**config.mk**
```make
export PLATFORM = ihp-sg13g2
export DESIGN_NAME = ana_pad_mux_ctrl
export DESIGN_NICKNAME = d
export VERILOG_FILES = /design/src/rtl/ana_pad_pkg.sv /design/src/rtl/ana_pad_dly_cnt.sv /design/src/rtl/ana_pad_mux_ctrl.sv
export SDC_FILE = /design/constraint.sdc
export NUM_CORES = 1
export LEC_CHECK = 0
export BUFFER_PORTS_ARGS = -buffer_cell sg13g2_buf_1
export CAP_MARGIN = 20
export CORE_MARGIN = 24
export CORE_UTILIZATION = 60
export DETAILED_ROUTE_END_ITERATION = 8
export PLACE_DENSITY = 0.85
export REMOVE_ABC_BUFFERS = 1
export SLEW_MARGIN = 20
export SYNTH_ARGS = -nofsm -noshare
export SYNTH_HDL_FRONTEND = slang
export SYNTH_HIERARCHICAL = 1
export SYNTH_SLANG_ARGS = --single-unit
```
**constraint.sdc**
```tcl
create_clock -name clk -period 3.85 [get_ports clk]
set_input_delay 0 -clock clk [delete_from_list [all_inputs] [get_ports clk]]
set_output_delay 0 -clock clk [all_outputs]
set_load 0.01 [all_outputs]
```
**src/rtl/ana_pad_pkg.sv**
```systemverilog
// Shared types and helpers for the analog pad switch-bank controller.
package ana_pad_pkg;

    localparam int DEF_CNT_W = 8;
    localparam int MAX_NCH   = 32;

    typedef enum logic [1:0] {
        IDLE      = 2'd0,
        BREAK     = 2'd1,
        SETTLE    = 2'd2,
        CONNECTED = 2'd3
    } state_e;

    // One-hot switch pattern for channel idx; all-zero when idx is outside the bank.
    function automatic logic [MAX_NCH-1:0] onehot(input logic [31:0] idx, input int n);
        logic [MAX_NCH-1:0] res;
        if (idx < 32'(n)) begin
            res = 32'd1 << idx;
        end else begin
            res = '0;
        end
        return res;
    endfunction

endpackage

```
**src/rtl/ana_pad_dly_cnt.sv**
```systemverilog
// Loadable down-counter used for both the break-before-make dead time and the settle interval.
module ana_pad_dly_cnt #(
    parameter int CNT_W = 8
) (
    input  logic             clk,
    input  logic             rst,
    input  logic             load,
    input  logic [CNT_W-1:0] load_val,
    output logic [CNT_W-1:0] value,
    output logic             done
);
    logic [CNT_W-1:0] cnt_r;

    // Load takes priority; otherwise count down and hold at zero.
    always_ff @(posedge clk or posedge rst) begin
        if (rst) begin
            cnt_r <= '0;
        end else if (load) begin
            cnt_r <= load_val;
        end else if (cnt_r != '0) begin
            cnt_r <= cnt_r - {{(CNT_W-1){1'b0}}, 1'b1};
        end else begin
            cnt_r <= cnt_r;
        end
    end

    assign value = cnt_r;
    assign done  = (cnt_r == '0);

endmodule

```
**src/rtl/ana_pad_mux_ctrl.sv**
```systemverilog
// Analog pad switch-bank controller: connects at most one pad channel to the shared
// analog node, with break-before-make dead time and a settle interval before settled.
module ana_pad_mux_ctrl
    import ana_pad_pkg::*;
#(
    parameter int NCH        = 8,
    parameter int SEL_W      = $clog2(NCH),
    parameter int BBM_CYC    = 4,
    parameter int SETTLE_CYC = 16,
    parameter int CNT_W      = DEF_CNT_W
) (
    input  logic             clk,
    input  logic             rst,
    input  logic             req_valid,
    output logic             req_ready,
    input  logic [SEL_W-1:0] req_ch,
    input  logic             req_en,
    output logic [NCH-1:0]   sw_en,
    output logic [SEL_W-1:0] active_ch,
    output logic             busy,
    output logic             settled,
    output logic             err_range
);
    localparam logic [CNT_W-1:0] BBM_LOAD    = CNT_W'(BBM_CYC - 1);
    localparam logic [CNT_W-1:0] SETTLE_LOAD = CNT_W'((SETTLE_CYC > 0) ? SETTLE_CYC - 1 : 0);

    state_e           state_r, state_s;
    logic             conn_r, conn_s;
    logic [SEL_W-1:0] active_ch_r, ch_s;
    logic [NCH-1:0]   sw_en_r, sw_en_s;
    logic             busy_r, busy_s;
    logic             settled_r, settled_s;
    logic             err_range_r, err_s;
    logic             cnt_load_s;
    logic [CNT_W-1:0] cnt_load_val_s;
    logic             cnt_done_s;
    logic [CNT_W-1:0] cnt_val_unused_s;
    logic             accept_s;
    logic             in_range_s;

    assign req_ready  = ((state_r == IDLE) || (state_r == CONNECTED)) && !rst;
    assign accept_s   = req_valid && req_ready;
    assign in_range_s = (32'(req_ch) < 32'(NCH));

    ana_pad_dly_cnt #(.CNT_W(CNT_W)) u_dly_cnt (
        .clk      (clk),
        .rst      (rst),
        .load     (cnt_load_s),
        .load_val (cnt_load_val_s),
        .value    (cnt_val_unused_s),
        .done     (cnt_done_s)
    );

    // State register: sequencing state, connect/disconnect path and target channel.
    always_ff @(posedge clk or posedge rst) begin
        if (rst) begin
            state_r     <= IDLE;
            conn_r      <= 1'b0;
            active_ch_r <= '0;
        end else begin
            state_r     <= state_s;
            conn_r      <= conn_s;
            active_ch_r <= ch_s;
        end
    end

    // Next-state logic; a disconnect runs the full dead time even from IDLE.
    always_comb begin
        state_s        = state_r;
        conn_s         = conn_r;
        ch_s           = active_ch_r;
        cnt_load_s     = 1'b0;
        cnt_load_val_s = BBM_LOAD;
        err_s          = 1'b0;
        case (state_r)
            IDLE, CONNECTED: begin
                if (!accept_s) begin
                    state_s = state_r;
                end else if (!req_en) begin
                    state_s    = BREAK;
                    conn_s     = 1'b0;
                    cnt_load_s = 1'b1;
                end else if (!in_range_s) begin
                    err_s = 1'b1;
                end else if ((state_r == CONNECTED) && (req_ch == active_ch_r)) begin
                    state_s = state_r;
                end else begin
                    state_s    = BREAK;
                    conn_s     = 1'b1;
                    ch_s       = req_ch;
                    cnt_load_s = 1'b1;
                end
            end
            BREAK: begin
                if (!cnt_done_s) begin
                    state_s = BREAK;
                end else if (!conn_r) begin
                    state_s = IDLE;
                end else if (SETTLE_CYC > 0) begin
                    state_s        = SETTLE;
                    cnt_load_s     = 1'b1;
                    cnt_load_val_s = SETTLE_LOAD;
                end else begin
                    state_s = CONNECTED;
                end
            end
            SETTLE: begin
                if (cnt_done_s) begin
                    state_s = CONNECTED;
                end else begin
                    state_s = SETTLE;
                end
            end
            default: begin
                state_s = IDLE;
                conn_s  = 1'b0;
            end
        endcase
    end

    // Output decode from the upcoming state so every output is a flop.
    always_comb begin
        sw_en_s   = '0;
        busy_s    = 1'b0;
        settled_s = 1'b0;
        case (state_s)
            IDLE: begin
                sw_en_s = '0;
            end
            BREAK: begin
                busy_s = 1'b1;
            end
            SETTLE: begin
                sw_en_s = NCH'(onehot(32'(ch_s), NCH));
                busy_s  = 1'b1;
            end
            CONNECTED: begin
                sw_en_s   = NCH'(onehot(32'(ch_s), NCH));
                settled_s = 1'b1;
            end
            default: begin
                sw_en_s = '0;
            end
        endcase
    end

    // Output registers; reset opens every switch immediately.
    always_ff @(posedge clk or posedge rst) begin
        if (rst) begin
            sw_en_r     <= '0;
            busy_r      <= 1'b0;
            settled_r   <= 1'b0;
            err_range_r <= 1'b0;
        end else begin
            sw_en_r     <= sw_en_s;
            busy_r      <= busy_s;
            settled_r   <= settled_s;
            err_range_r <= err_s;
        end
    end

    assign sw_en     = sw_en_r;
    assign active_ch = active_ch_r;
    assign busy      = busy_r;
    assign settled   = settled_r;
    assign err_range = err_range_r;

endmodule
```
==> results of run 1 <==
==> logic make-up after synthesis <==
group / Yosys count / share of synthesized area (%)
AO/OA/AOI/OAI: 24 / 10.22
XOR/XNOR: 6 / 3.609
buffers and inverters: 13 / 4.888
flip-flops: 24 / 48.72
multiplexers: 5 / 3.760
other: 2 / 0.6015
AND/OR/NAND/NOR: 72 / 28.20
==> synth_stat cells (all sizes together), types with 4 or more instances <==
cell	count	area share, %
a21oi	5	1.9
a22oi	4	1.8
and2	14	5.3
buf	7	3.5
dfrbpq	24	49
inv	6	1.4
mux2	5	3.8
nand2	12	3.6
nand2b	5	1.9
nor2	6	1.8
nor2b	8	3.0
nor3	4	1.5
nor4	5	2.3
o21ai	10	3.8
or2	4	1.7
or4	4	2.4
xnor2	4	2.4
==> worst max path at each step <==
stage                                     to  slack [ps]  cells past startpoint
after floorplan           u_dly_cnt/value[5]        2370                      9
after global routing      u_dly_cnt/value[5]        1980                     11
after CTS                 u_dly_cnt/value[2]        2130                     10
after global placement    u_dly_cnt/value[2]        2270                     10
after detailed placement  u_dly_cnt/value[2]        2160                     10
final                     u_dly_cnt/value[2]        2100                     10
==> layout make-up <==
class                           count  share of cell area [%]
Sequential cell                    24                   45.13
Clock buffer                        5                   1.741
Tie cell                            7                   1.950
Timing Repair Buffer               27                   7.521
Inverter                            6                   1.253
Multi-Input combinational cell    107                   42.41
==> routing by layer <==
layer	part of all wire, %	vias up	GRT usage, %
Metal1	-	575	-
Metal4	3.1	0	0
Metal3	47	32	7.511
Metal5	0	-	0
Metal2	50	477	11.49
==> critical path: cells and delay by family, from the launching register on <==
family | cells | cell delay [ps]
flip-flops | 1 | 240
AO/OA/AOI/OAI | 3 | 230
buffers and inverters | 2 | 330
AND/OR/NAND/NOR | 5 | 830
==> layout by cell type (no fill, tap or decap), drive strengths merged <==
cell type	n
nand3b	2
or3	3
nand3	3
dfrbpq	24
o21ai	10
inv	6
a21oi	5
a21o	3
nand2	12
tielo	5
nor4	5
nand2b	5
a221oi	2
nand4	2
xnor2	4
nor2	6
nor2b	8
or2	4
or4	4
a22oi	4
nor3	4
mux2	5
buf	32
tiehi	2
and2	14
xor2	2
==> registers in the layout (all words and copies together) (netlist names) <==
register / flops
settled: 1
u_dly_cnt/value: 8
busy: 1
state_r: 2
conn_r: 1
sw_en: 8
active_ch: 3
==> per-stage QoR <==
stage | hold WS [ps] | setup WS [ps]
floorplan | 37.63 | 2369
global route | 50.10 | 1985
global placement | 235.9 | 2269
finish | 72.33 | 2104
CTS | 66.76 | 2135
detailed placement | 236.1 | 2161
==> report_power, final <==
| group | switching, mW | total, mW | internal [mW] |
|---|---|---|---|
| Clock | 0.0483 | 0.0743 | 0.0260 |
| Combinational | 0.00899 | 0.0138 | 0.00481 |
| Sequential | 0.000738 | 0.327 | 0.327 |
| Total | 0.0580 | 0.415 | 0.357 |
==> impl_summary.txt, run 1 <==
----------------------------------------------------
[Hold path]
  Hold Path Class ... in2reg
  Worst hold endpoint ... active_ch[0]
  Number of cells traversed by the worst hold path ... 2
  Source of the worst hold timing path ... req_ch[0]

[STA]
  Fraction of the cycle the final worst path needs ... 45.36%
  Worst Skew ... 6.713 ps
  Tmin final ... 1747 ps
  Number of max-fanout violations in the final report ... 0
  Final hold vios ... 0
  Max-slew violations ... 0
  Maximum clock frequency ... 0.5726 GHz
  Slew @ Worst Pin ... 300.9 ps
  Final setup viols ... 0
  Slew margin rel. ... 88.00%
  TNS Setup ... 0 ps
  Unrepaired setup endpoints after global routing ... false

[Critical path]
  Start-to-end type of the worst setup path ... reg2reg
  Reg-to-reg slack, setup ... 2100 ps
  Worst setup SP type ... flip-flop
  Number of cells traversed by the worst register-to-register path ... 10
  Chain of cells forming the critical path ... or4_1 -> nor2_1 -> nor2b_1 -> and2_1 -> a21oi_1 -> nand2_1 -> buf_1 -> buf_1 -> a221oi_1 -> a21o_1
  Data required time at the worst endpoint ... 3940 ps
  Largest incremental delay on the critical path ... 240 ps
  Slowest cell on the critical path ... sg13g2_dfrbpq_1
  Critical register-to-register path endpoint ... u_dly_cnt/value[2]
  CP most frequent cell ... sg13g2_buf_1
  R2R Path Start ... u_dly_cnt/value[0]
  Worst setup startpoint ... u_dly_cnt/value[0]
  Worst-path fanout max ... 7
  Arrival time of data at the critical path endpoint ... 1840 ps
  Critical path endpoint category ... flip-flop

[GRT]
  All-layer global routing usage ... 4.633%
  Largest net degree at the start of global routing ... 9
  Global-route wire length before repair ... 6.292 mm
  Antenna violations before repair ... 0
  Vias in the first global route ... 1041
  Aggregate global routing overflow ... 0

[Floorplanning]
  Area of the die ... 12410 sq um
  Core outline area ... 3832 sq um
  Horizontal die dimension ... 111.4 um
  Die boundary height ... 111.4 um
  Starting Density ... 62.97%
  Core Rows ... 16
  Taps Inserted ... 0
  Top Ports ... 22

[Final layout]
  Diode count ... 0
  Ratio of cells with drive above 1 in the final layout ... 5.114%
  Final cell utilization of the core ... 67.99%
  Total number of nets in the final design ... 185
  Storage cell area ... 1176 sq um
  Layout-stage area growth over the synthesis result ... 7.970%
  Area of all placed cells without fillers ... 2605 sq um
  Filler cell count in the final layout ... 184
  Area of combinational cells with multiple inputs ... 1105 sq um
  Non-Filler Instances ... 176

[Yosys]
  Yosys warning count ... 4
  Portion of the post-synthesis area used by sequential elements ... 48.72%
  Prevailing post-synth register cell ... sg13g2_dfrbpq_1
  Seq cells post-synth ... 24
  Mean instance size in the synthesized netlist ... 16.53 sq um
  Netlist area before placement ... 2413 sq um
  Cell count after synthesis ... 146
  Count of unique library cells instantiated by Yosys ... 31

[Pwr]
  Leakage power ... 90.07 nW
  Pwr per Cell Area ... 159.4 nW/um^2
  Largest vdd supply drop ... 0.7624 mV
  Design Power ... 415.4 uW

[Route]
  Via/cell ratio ... 6.159
  Post-route ant nets ... 0
  Iter 0 DRT Violations ... 57
  WL per Instance ... 21.70 um
  Sum of Metal3 wire segment lengths after detailed routing ... 1.791 mm
  DR pass1 iterations ... 4
  Detailed-routing wirelength on Metal2 ... 1.910 mm
  Routed length on Metal4 ... 117 um
  Vias after detailed routing ... 1084
  Wire length after detailed routing ... 3.819 mm
  Post-detailed-route DRC marker count ... 0

[Placed design]
  Placed instance count ... 171
  Half-perimeter wire length after placement ... 3.039 mm
  Final RePlAce weighted congestion ... 0.5293
  Port Buf Inserts ... 20
  Area of placed instances ... 2560 sq um

[Clock tree]
  Post-CTS repair timing setup buffer count ... 0
  Hold bufs inserted after CTS ... 0
  Clock edge transition at the registers on the reported setup and hold paths ... 70 ps
  Clk root buf ... sg13g2_buf_2
  Number of buffers created by CTS ... 5
  Number of gates resized after CTS ... 0
  H-tree levels ... 2
  CTS Buffer Depth ... 2
  Number of sinks on the clock net ... 24
  CTS tree ... done
  Source-to-sink clock delay at the later pin of the worst-skew pair ... 190 ps

[Run status]
  Outcome ... complete, no violations

[Run]
  Max Cap Viol ... 0

----------------------------------------------------
Power figures use the tool's default switching activity.
==> run 2: changes to the inputs <==
--- a/config.mk
+++ b/config.mk
@@ -5,12 +5,13 @@
 export SDC_FILE = /design/constraint.sdc
 export NUM_CORES = 1
 export LEC_CHECK = 0
+export ABC_AREA = 1
 export BUFFER_PORTS_ARGS = -buffer_cell sg13g2_buf_1
 export CAP_MARGIN = 20
 export CORE_MARGIN = 24
-export CORE_UTILIZATION = 60
+export CORE_UTILIZATION = 50
 export DETAILED_ROUTE_END_ITERATION = 8
-export PLACE_DENSITY = 0.85
+export PLACE_DENSITY = 0.76
 export REMOVE_ABC_BUFFERS = 1
 export SLEW_MARGIN = 20
 export SYNTH_ARGS = -nofsm -noshare
==> constraint.sdc (replaced) <==
create_clock -name clk -period 1.6 [get_ports clk]
set_input_delay 0 -clock clk [delete_from_list [all_inputs] [get_ports clk]]
set_output_delay 0 -clock clk [all_outputs]
set_load 0.01 [all_outputs]
==> impl_summary.txt, run 2 <==
----------------------------------------------------
[Pwr]
  Leakage power ... 120.2 nW (was 90.07 nW)
  Cell internal power dissipation ... 1.419 mW (was 357.4 uW)
  Switching share of power ... 29.65% (was 13.96%)
  Pwr per Cell Area ... 794.9 nW/um^2 (was 159.4 nW/um^2)
  Switching power of the nets ... 598.3 uW (was 57.98 uW)
  Design Power ... 2.018 mW (was 415.4 uW)
  Clock share of power ... 9.0% (was 17.9%)
  Largest vdd supply drop ... 4.073 mV (was 0.7624 mV)
  Part of the total power dissipated in combinational logic ... 31.5% (was 3.3%)
  Sequential share of power ... 59.5% (was 78.8%)

[Yosys]
  Most frequent cells after synthesis ... 33 x sg13g2_nand2_1, 24 x sg13g2_dfrbpq_1, 17 x sg13g2_inv_1 (was 24 x sg13g2_dfrbpq_1, 14 x sg13g2_and2_1, 12 x sg13g2_nand2_1)
  Synth top area cells ... sg13g2_dfrbpq_1 52%, sg13g2_nand2_1 11%, sg13g2_nand2_2 4.8% (was sg13g2_dfrbpq_1 49%, sg13g2_and2_1 5.3%, sg13g2_mux2_1 3.8%)
  Share of Yosys cell area claimed by the top area cell type ... 51.96% (was 48.72%)
  Prevailing post-synth register cell ... sg13g2_dfrbpq_1 (unchanged)
  Most used standard cell by instance count after synthesis ... sg13g2_nand2_1 (was sg13g2_dfrbpq_1)
  Area leader, netlist ... sg13g2_dfrbpq_1 (unchanged)
  Yosys warning count ... 4 (unchanged)
  Count of unique library cells instantiated by Yosys ... 23 (was 31)
  Netlist area before placement ... 2263 sq um (was 2413 sq um)
  Cell count after synthesis ... 152 (was 146)
  Mean instance size in the synthesized netlist ... 14.89 sq um (was 16.53 sq um)
  Portion of the post-synthesis area used by sequential elements ... 51.96% (was 48.72%)
  Seq cells post-synth ... 24 (unchanged)

[Final layout]
  Most common cell after layout, fill and taps aside ... sg13g2_nand2_1 (was sg13g2_buf_1)
  Ratio of cells with drive above 1 in the final layout ... 14.97% (was 5.114%)
  Non-Filler Instances ... 187 (was 176)
  Diode count ... 0 (unchanged)
  Layout-stage area growth over the synthesis result ... 12.19% (was 7.970%)
  Final cell utilization of the core ... 58.78% (was 67.99%)
  Commonest non-fill, non-tap cells in the layout ... 33 x sg13g2_nand2_1, 26 x sg13g2_buf_1, 24 x sg13g2_dfrbpq_1 (was 27 x sg13g2_buf_1, 24 x sg13g2_dfrbpq_1, 14 x sg13g2_and2_1)
  Total number of nets in the final design ... 196 (was 185)

[GRT]
  GRT Max-Usage Layer ... Metal2 (unchanged)
  Largest net degree at the start of global routing ... 9 (unchanged)
  Global-route Metal2 utilization ... 11.40% (was 11.49%)
  Vias in the first global route ... 1019 (was 1041)
  Global-route wire length before repair ... 6.228 mm (was 6.292 mm)
  Aggregate global routing overflow ... 0 (unchanged)
  Antenna violations before repair ... 0 (unchanged)
  All-layer global routing usage ... 4.104% (was 4.633%)
  Global Route Metal4 Usage ... 0% (unchanged)
  GR Metal3 Demand/Resource ... 5.713% (was 7.511%)

[Route]
  Post-detailed-route DRC marker count ... 0 (unchanged)
  Iter 0 DRT Violations ... 82 (was 57)
  Vias after detailed routing ... 1048 (was 1084)
  Post-route ant nets ... 0 (unchanged)
  DR pass1 iterations ... 4 (unchanged)
  Via/cell ratio ... 5.604 (was 6.159)
  Wire length after detailed routing ... 3.805 mm (was 3.819 mm)
  WL per Instance ... 20.35 um (was 21.70 um)

[STA]
  Number of max-fanout violations in the final report ... 0 (unchanged)
  Tmin final ... 1513 ps (was 1747 ps)
  Final hold vios ... 0 (unchanged)
  Fin Hold WS ... 19.23 ps (was 72.33 ps)
  Final setup viols ... 0 (unchanged)
  Slew margin rel. ... 91.17% (was 88.00%)
  Worst Skew ... 13.87 ps (was 6.713 ps)
  Fraction of the cycle the final worst path needs ... 94.54% (was 45.36%)
  Slew @ Worst Pin ... 221.3 ps (was 300.9 ps)
  Max-slew violations ... 0 (unchanged)
  TNS Setup ... 0 ps (unchanged)
  Maximum clock frequency ... 0.6611 GHz (was 0.5726 GHz)

[Placed design]
  Final RePlAce weighted congestion ... 0.4651 (was 0.5293)
  Port Buf Inserts ... 20 (unchanged)
  Half-perimeter wire length after placement ... 3.090 mm (was 3.039 mm)
  Placed instance count ... 178 (was 171)

[Run status]
  Outcome ... complete, no violations (unchanged)

[Floorplanning]
  Die boundary height ... 115.3 um (was 111.4 um)
  Core Rows ... 17 (was 16)
  Starting Density ... 52.39% (was 62.97%)
  Horizontal die dimension ... 115.3 um (was 111.4 um)
  Area of the die ... 13290 sq um (was 12410 sq um)
  Top Ports ... 22 (unchanged)
  Core outline area ... 4318 sq um (was 3832 sq um)
  Taps Inserted ... 0 (unchanged)

[Clock tree]
  Clk root buf ... sg13g2_buf_2 (unchanged)
  CTS Buffer Depth ... 2 (unchanged)
  Number of buffers created by CTS ... 5 (unchanged)
  CTS tree ... done (unchanged)
  Source-to-sink clock delay at the later pin of the worst-skew pair ... 200 ps (was 190 ps)
  Hold bufs inserted after CTS ... 0 (unchanged)
  Number of sinks on the clock net ... 24 (unchanged)
  H-tree levels ... 2 (unchanged)
  Clock edge transition at the registers on the reported setup and hold paths ... 80 ps (was 70 ps)

[Run]
  Max Cap Viol ... 0 (unchanged)

[Critical path]
  Data required time at the worst endpoint ... 1700 ps (was 3940 ps)
  Largest incremental delay on the critical path ... 210 ps (was 240 ps)
  Worst Path Buf+Inv ... 2 (unchanged)
  Worst-path fanout max ... 7 (unchanged)
  Start-to-end type of the worst setup path ... reg2reg (unchanged)
  Number of cells traversed by the worst register-to-register path ... 11 (was 10)
  R2R Path Start ... u_dly_cnt/value[0] (unchanged)
  Arrival time of data at the critical path endpoint ... 1610 ps (was 1840 ps)
  Reg-to-reg slack, setup ... 90 ps (was 2100 ps)
  Critical path endpoint category ... flip-flop (unchanged)
  Critical register-to-register path endpoint ... u_dly_cnt/value[4] (was u_dly_cnt/value[2])
  Category of cells accounting for the largest share of critical-path delay ... simple AND/OR/NAND/NOR gates (unchanged)
  CP most frequent cell ... sg13g2_a21oi_1 (was sg13g2_buf_1)
  Chain of cells forming the critical path ... nor2_2 -> nand4_1 -> nor3_2 -> nand2_2 -> inv_1 -> and3_2 -> nand2b_2 -> buf_4 -> a21oi_1 -> a21oi_1 -> nor2_1 (was or4_1 -> nor2_1 -> nor2b_1 -> and2_1 -> a21oi_1 -> nand2_1 -> buf_1 -> buf_1 -> a221oi_1 -> a21o_1)
  Slowest cell on the critical path ... sg13g2_nand4_1 (was sg13g2_dfrbpq_1)
  Worst setup SP type ... flip-flop (unchanged)

[Hold path]
  Number of cells traversed by the worst hold path ... 3 (was 2)
  Source of the worst hold timing path ... req_ch[0] (unchanged)
  Worst hold endpoint ... active_ch[0] (unchanged)
  Hold Path Class ... in2reg (unchanged)

----------------------------------------------------
==> run 2: cell types whose count changed in the layout (fill, tap and decap cells not counted), moves of 5 or more <==
| cell | change |
|---|---|
| sg13g2_nor2_1 | +9 |
| sg13g2_nor2b_1 | -6 |
| sg13g2_inv_1 | +10 |
| sg13g2_mux2_1 | -5 |
| sg13g2_and2_1 | -14 |
| sg13g2_o21ai_1 | -5 |
| sg13g2_a21oi_1 | +5 |
| sg13g2_nand2_1 | +21 |
| sg13g2_nand2_2 | +10 |
| sg13g2_nor4_1 | -5 |
| sg13g2_nand3_1 | +6 |
==> run 2: area by class of cell <==
class | count | area [sq um]
clock buffers | 5 | 45.36
fillers | 243 | 1780
inverters | 19 | 112.5
multi-input cells | 105 | 950.7
flip-flops and latches | 24 | 1176
tie cells | 7 | 50.80
repair buffers | 27 | 203.2
==> run 2: timing repair <==
| action | in CTS | in global routing |
|---|---|---|
| resized for setup | 0 | 5 |
| endpoints found under the setup margin | 0 | 10 |
| setup buffers | 0 | 4 |
| hold endpoints to repair | 0 | 0 |
==> run 2: cells by family after synthesis <==
family | synth area share (%)
AOI/OAI and AO/OA | 6.014
xor gates and xnor gates | 1.925
buffers and inverters | 5.613
DFF | 51.96
other | 0.6415
and+or+nand+nor | 33.84
==> run 2: tightest hold or removal path, cell delays in order <==
cell and delay, ps:
sg13g2_buf_1 70, sg13g2_nand2_1 50, sg13g2_nand2_2 60
==> run 2: worst max path at each step <==
stage	from	slack (ps)	end	cells after the start
2_1_floorplan	u_dly_cnt/value[0]	170	u_dly_cnt/value[6]	11
3_3_place_gp	u_dly_cnt/value[0]	120	u_dly_cnt/value[4]	11
3_5_place_dp	u_dly_cnt/value[0]	60	u_dly_cnt/value[1]	10
4_1_cts	u_dly_cnt/value[0]	10	u_dly_cnt/value[1]	10
5_1_grt	u_dly_cnt/value[0]	-40	u_dly_cnt/value[1]	10
6_report	u_dly_cnt/value[0]	90	u_dly_cnt/value[4]	11
==> run 2: power groups by stage <==
stage	Combinational (mW)	Sequential, mW	Clock [mW]
after global placement	0.592	1.21	0
after global routing	0.722	1.21	0.207
after detailed placement	0.611	1.22	0
after CTS	0.619	1.20	0.184
after floorplan	0.429	1.22	0
final	0.635	1.20	0.182
==> run 2: routing by layer <==
| metal | up-vias | wire [um] |
|---|---|---|
| Metal1 | 555 | - |
| Metal2 | 465 | 2149 |
| Metal3 | 28 | 1519 |
| Metal4 | 0 | 136 |
| Metal5 | - | 0 |
==> run 2: through the flow <==
| step | setup WS [ps] | instance area, sq um |
|---|---|---|
| floorplan | 174.1 | 2283 |
| global placement | 121.9 | 2449 |
| detailed placement | 63.10 | 2449 |
| CTS | 9.940 | 2495 |
| global route | -37.58 | 2538 |
| finish | 87.40 | 2538 |
==> run 3: changes to the inputs <==
--- a/config.mk
+++ b/config.mk
@@ -9,9 +9,8 @@
 export BUFFER_PORTS_ARGS = -buffer_cell sg13g2_buf_1
 export CAP_MARGIN = 20
 export CORE_MARGIN = 24
-export CORE_UTILIZATION = 50
+export CORE_UTILIZATION = 29
 export DETAILED_ROUTE_END_ITERATION = 8
-export PLACE_DENSITY = 0.76
 export REMOVE_ABC_BUFFERS = 1
 export SLEW_MARGIN = 20
 export SYNTH_ARGS = -nofsm -noshare
==> constraint.sdc (replaced) <==
create_clock -name clk -period 1.9 [get_ports clk]
set_input_delay 0 -clock clk [delete_from_list [all_inputs] [get_ports clk]]
set_output_delay 0 -clock clk [all_outputs]
set_load 0.01 [all_outputs]
==> impl_summary.txt, run 3 (synthesis gave the netlist of run 2 again) <==
----------------------------------------------------
[Placed design]
  Worst-case setup slack after placement ... 345.3 ps (was 63.10 ps)
  Port Buf Inserts ... 20 (unchanged)
  Final RePlAce weighted congestion ... 0.4797 (was 0.4651)
  Half-perimeter wire length after placement ... 3.049 mm (was 3.090 mm)
  Placed instance count ... 178 (unchanged)

[STA]
  Unrepaired setup endpoints after global routing ... false
  Slew @ Worst Pin ... 219.4 ps (was 221.3 ps)
  Fin Hold WS ... 25.36 ps (was 19.23 ps)
  Worst Skew ... 3.656 ps (was 13.87 ps)
  Slew margin rel. ... 91.25% (was 91.17%)
  TNS Setup ... 0 ps (unchanged)
  Final hold vios ... 0 (unchanged)
  Tmin final ... 1571 ps (was 1513 ps)
  Max-slew violations ... 0 (unchanged)
  Maximum clock frequency ... 0.6367 GHz (was 0.6611 GHz)
  Number of max-fanout violations in the final report ... 0 (unchanged)
  PnR worst setup slack ... 329.5 ps (was 87.40 ps)
  Final setup viols ... 0 (unchanged)
  Fraction of the cycle the final worst path needs ... 82.66% (was 94.54%)

[Floorplanning]
  Area of the die ... 18590 sq um (was 13290 sq um)
  Taps Inserted ... 0 (unchanged)
  Core outline area ... 7345 sq um (was 4318 sq um)
  Starting Density ... 30.81% (was 52.39%)
  Top Ports ... 22 (unchanged)
  Core Rows ... 22 (was 17)
  Die boundary height ... 136.3 um (was 115.3 um)
  Horizontal die dimension ... 136.3 um (was 115.3 um)

[Pwr]
  Leakage power ... 306.0 nW (was 120.2 nW)
  Largest vdd supply drop ... 2.847 mV (was 4.073 mV)
  Design Power ... 1.713 mW (was 2.018 mW)
  Pwr per Cell Area ... 679.4 nW/um^2 (was 794.9 nW/um^2)

[Run]
  Max Cap Viol ... 0 (unchanged)

[Clock tree]
  Clk root buf ... sg13g2_buf_4 (was sg13g2_buf_2)
  CTS Buffer Depth ... 2 (unchanged)
  H-tree levels ... 2 (unchanged)
  Number of sinks on the clock net ... 24 (unchanged)
  Number of gates resized after CTS ... 0 (unchanged)
  Hold bufs inserted after CTS ... 0 (unchanged)
  Number of buffers created by CTS ... 5 (unchanged)
  Clock edge transition at the registers on the reported setup and hold paths ... 40 ps (was 80 ps)
  CTS tree ... done (unchanged)
  Post-CTS repair timing setup buffer count ... 0 (unchanged)
  Source-to-sink clock delay at the later pin of the worst-skew pair ... 190 ps (was 200 ps)

[Critical path]
  Data required time at the worst endpoint ... 1970 ps (was 1700 ps)
  Arrival time of data at the critical path endpoint ... 1650 ps (was 1610 ps)
  Worst-path fanout max ... 7 (unchanged)
  Start-to-end type of the worst setup path ... reg2reg (unchanged)
  Critical path endpoint category ... flip-flop (unchanged)
  Worst setup SP type ... flip-flop (unchanged)

[Route]
  Post-route ant nets ... 0 (unchanged)
  Routed length on Metal4 ... 4 um (was 136 um)
  Via/cell ratio ... 5.180 (was 5.604)
  Post-detailed-route DRC marker count ... 0 (unchanged)
  Iter 0 DRT Violations ... 22 (was 82)
  DR pass1 iterations ... 4 (unchanged)
  Detailed-routing wirelength on Metal2 ... 2.036 mm (was 2.149 mm)
  Vias after detailed routing ... 948 (was 1048)
  Wire length after detailed routing ... 3.661 mm (was 3.805 mm)
  Sum of Metal3 wire segment lengths after detailed routing ... 1.620 mm (was 1.519 mm)
  WL per Instance ... 20.01 um (was 20.35 um)

[Final layout]
  Layout-stage area growth over the synthesis result ... 11.47% (was 12.19%)
  Most common cell after layout, fill and taps aside ... sg13g2_nand2_1 (unchanged)
  Filler cell count in the final layout ... 500 (was 243)
  Commonest non-fill, non-tap cells in the layout ... 33 x sg13g2_nand2_1, 24 x sg13g2_dfrbpq_1, 23 x sg13g2_buf_1 (was 33 x sg13g2_nand2_1, 26 x sg13g2_buf_1, 24 x sg13g2_dfrbpq_1)
  Storage cell area ... 1176 sq um (unchanged)
  Area of combinational cells with multiple inputs ... 945.3 sq um (was 950.7 sq um)
  Total number of nets in the final design ... 192 (was 196)
  Ratio of cells with drive above 1 in the final layout ... 13.11% (was 14.97%)
  Diode count ... 0 (unchanged)
  Non-Filler Instances ... 183 (was 187)

[Hold path]
  Hold Path Class ... in2reg (unchanged)

[GRT]
  All-layer global routing usage ... 2.947% (was 4.104%)
  Vias in the first global route ... 1005 (was 1019)
  Largest net degree at the start of global routing ... 9 (unchanged)
  Aggregate global routing overflow ... 0 (unchanged)
  Antenna violations before repair ... 0 (unchanged)
  Global-route wire length before repair ... 5.817 mm (was 6.228 mm)

[Run status]
  Outcome ... complete, no violations (unchanged)

----------------------------------------------------
run 3: cell type report:
class | count | share of cell area, %
clock buffer | 5 | 2.878
timing repair buffer | 23 | 6.619
multi-input combinational | 105 | 37.48
inverter | 19 | 4.388
tie | 7 | 2.014
sequential | 24 | 46.62
run 3: routing by layer:
metal   vias to the layer above  global-route usage (%)  part of all wire, %
Metal5                        -                       0                    0
Metal2                      400                   6.841                   56
Metal3                        2                   5.130                   44
Metal1                      546                       -                    -
Metal4                        0                       0                 0.11
run 3: metrics by stage:
stage	area [sq um]	utilization, %
after detailed placement	2449	33.35
after CTS	2522	34.34
after floorplan	2283	-
final	2522	34.34
after global routing	2522	34.34
after global placement	2449	33.35
run 3: final timing paths:
path / endpoint / slack, ps / cells after the start / from
max in group asynchronous: sw_en[5] / 1330 / 4 / rst
hold reg to reg: conn_r / 290 / 2 / conn_r
setup / recovery: u_dly_cnt/value[4] / 330 / 11 / u_dly_cnt/value[0]
hold / removal: active_ch[0] / 30 / 3 / req_ch[0]
min in group asynchronous: settled / 40 / 2 / rst
setup reg to reg: u_dly_cnt/value[4] / 330 / 11 / u_dly_cnt/value[0]
run 3: report_power, final:
part           total, mW  internal (mW)  switching (mW)
clock              0.201         0.0970           0.103
combinational      0.503          0.196           0.307
sequential          1.01          0.940          0.0700
total               1.71           1.23           0.480
run 3: critical path: stages, from the launching register on:
cell	delay [ps]
sg13g2_dfrbpq_1	200
sg13g2_nor2_2	100
sg13g2_nand4_1	190
sg13g2_nor3_2	140
sg13g2_nand2_2	90
sg13g2_inv_1	70
sg13g2_and3_1	170
sg13g2_nand2b_1	140
sg13g2_buf_1	170
sg13g2_a21oi_1	60
sg13g2_a21oi_1	70
sg13g2_nor2_1	50
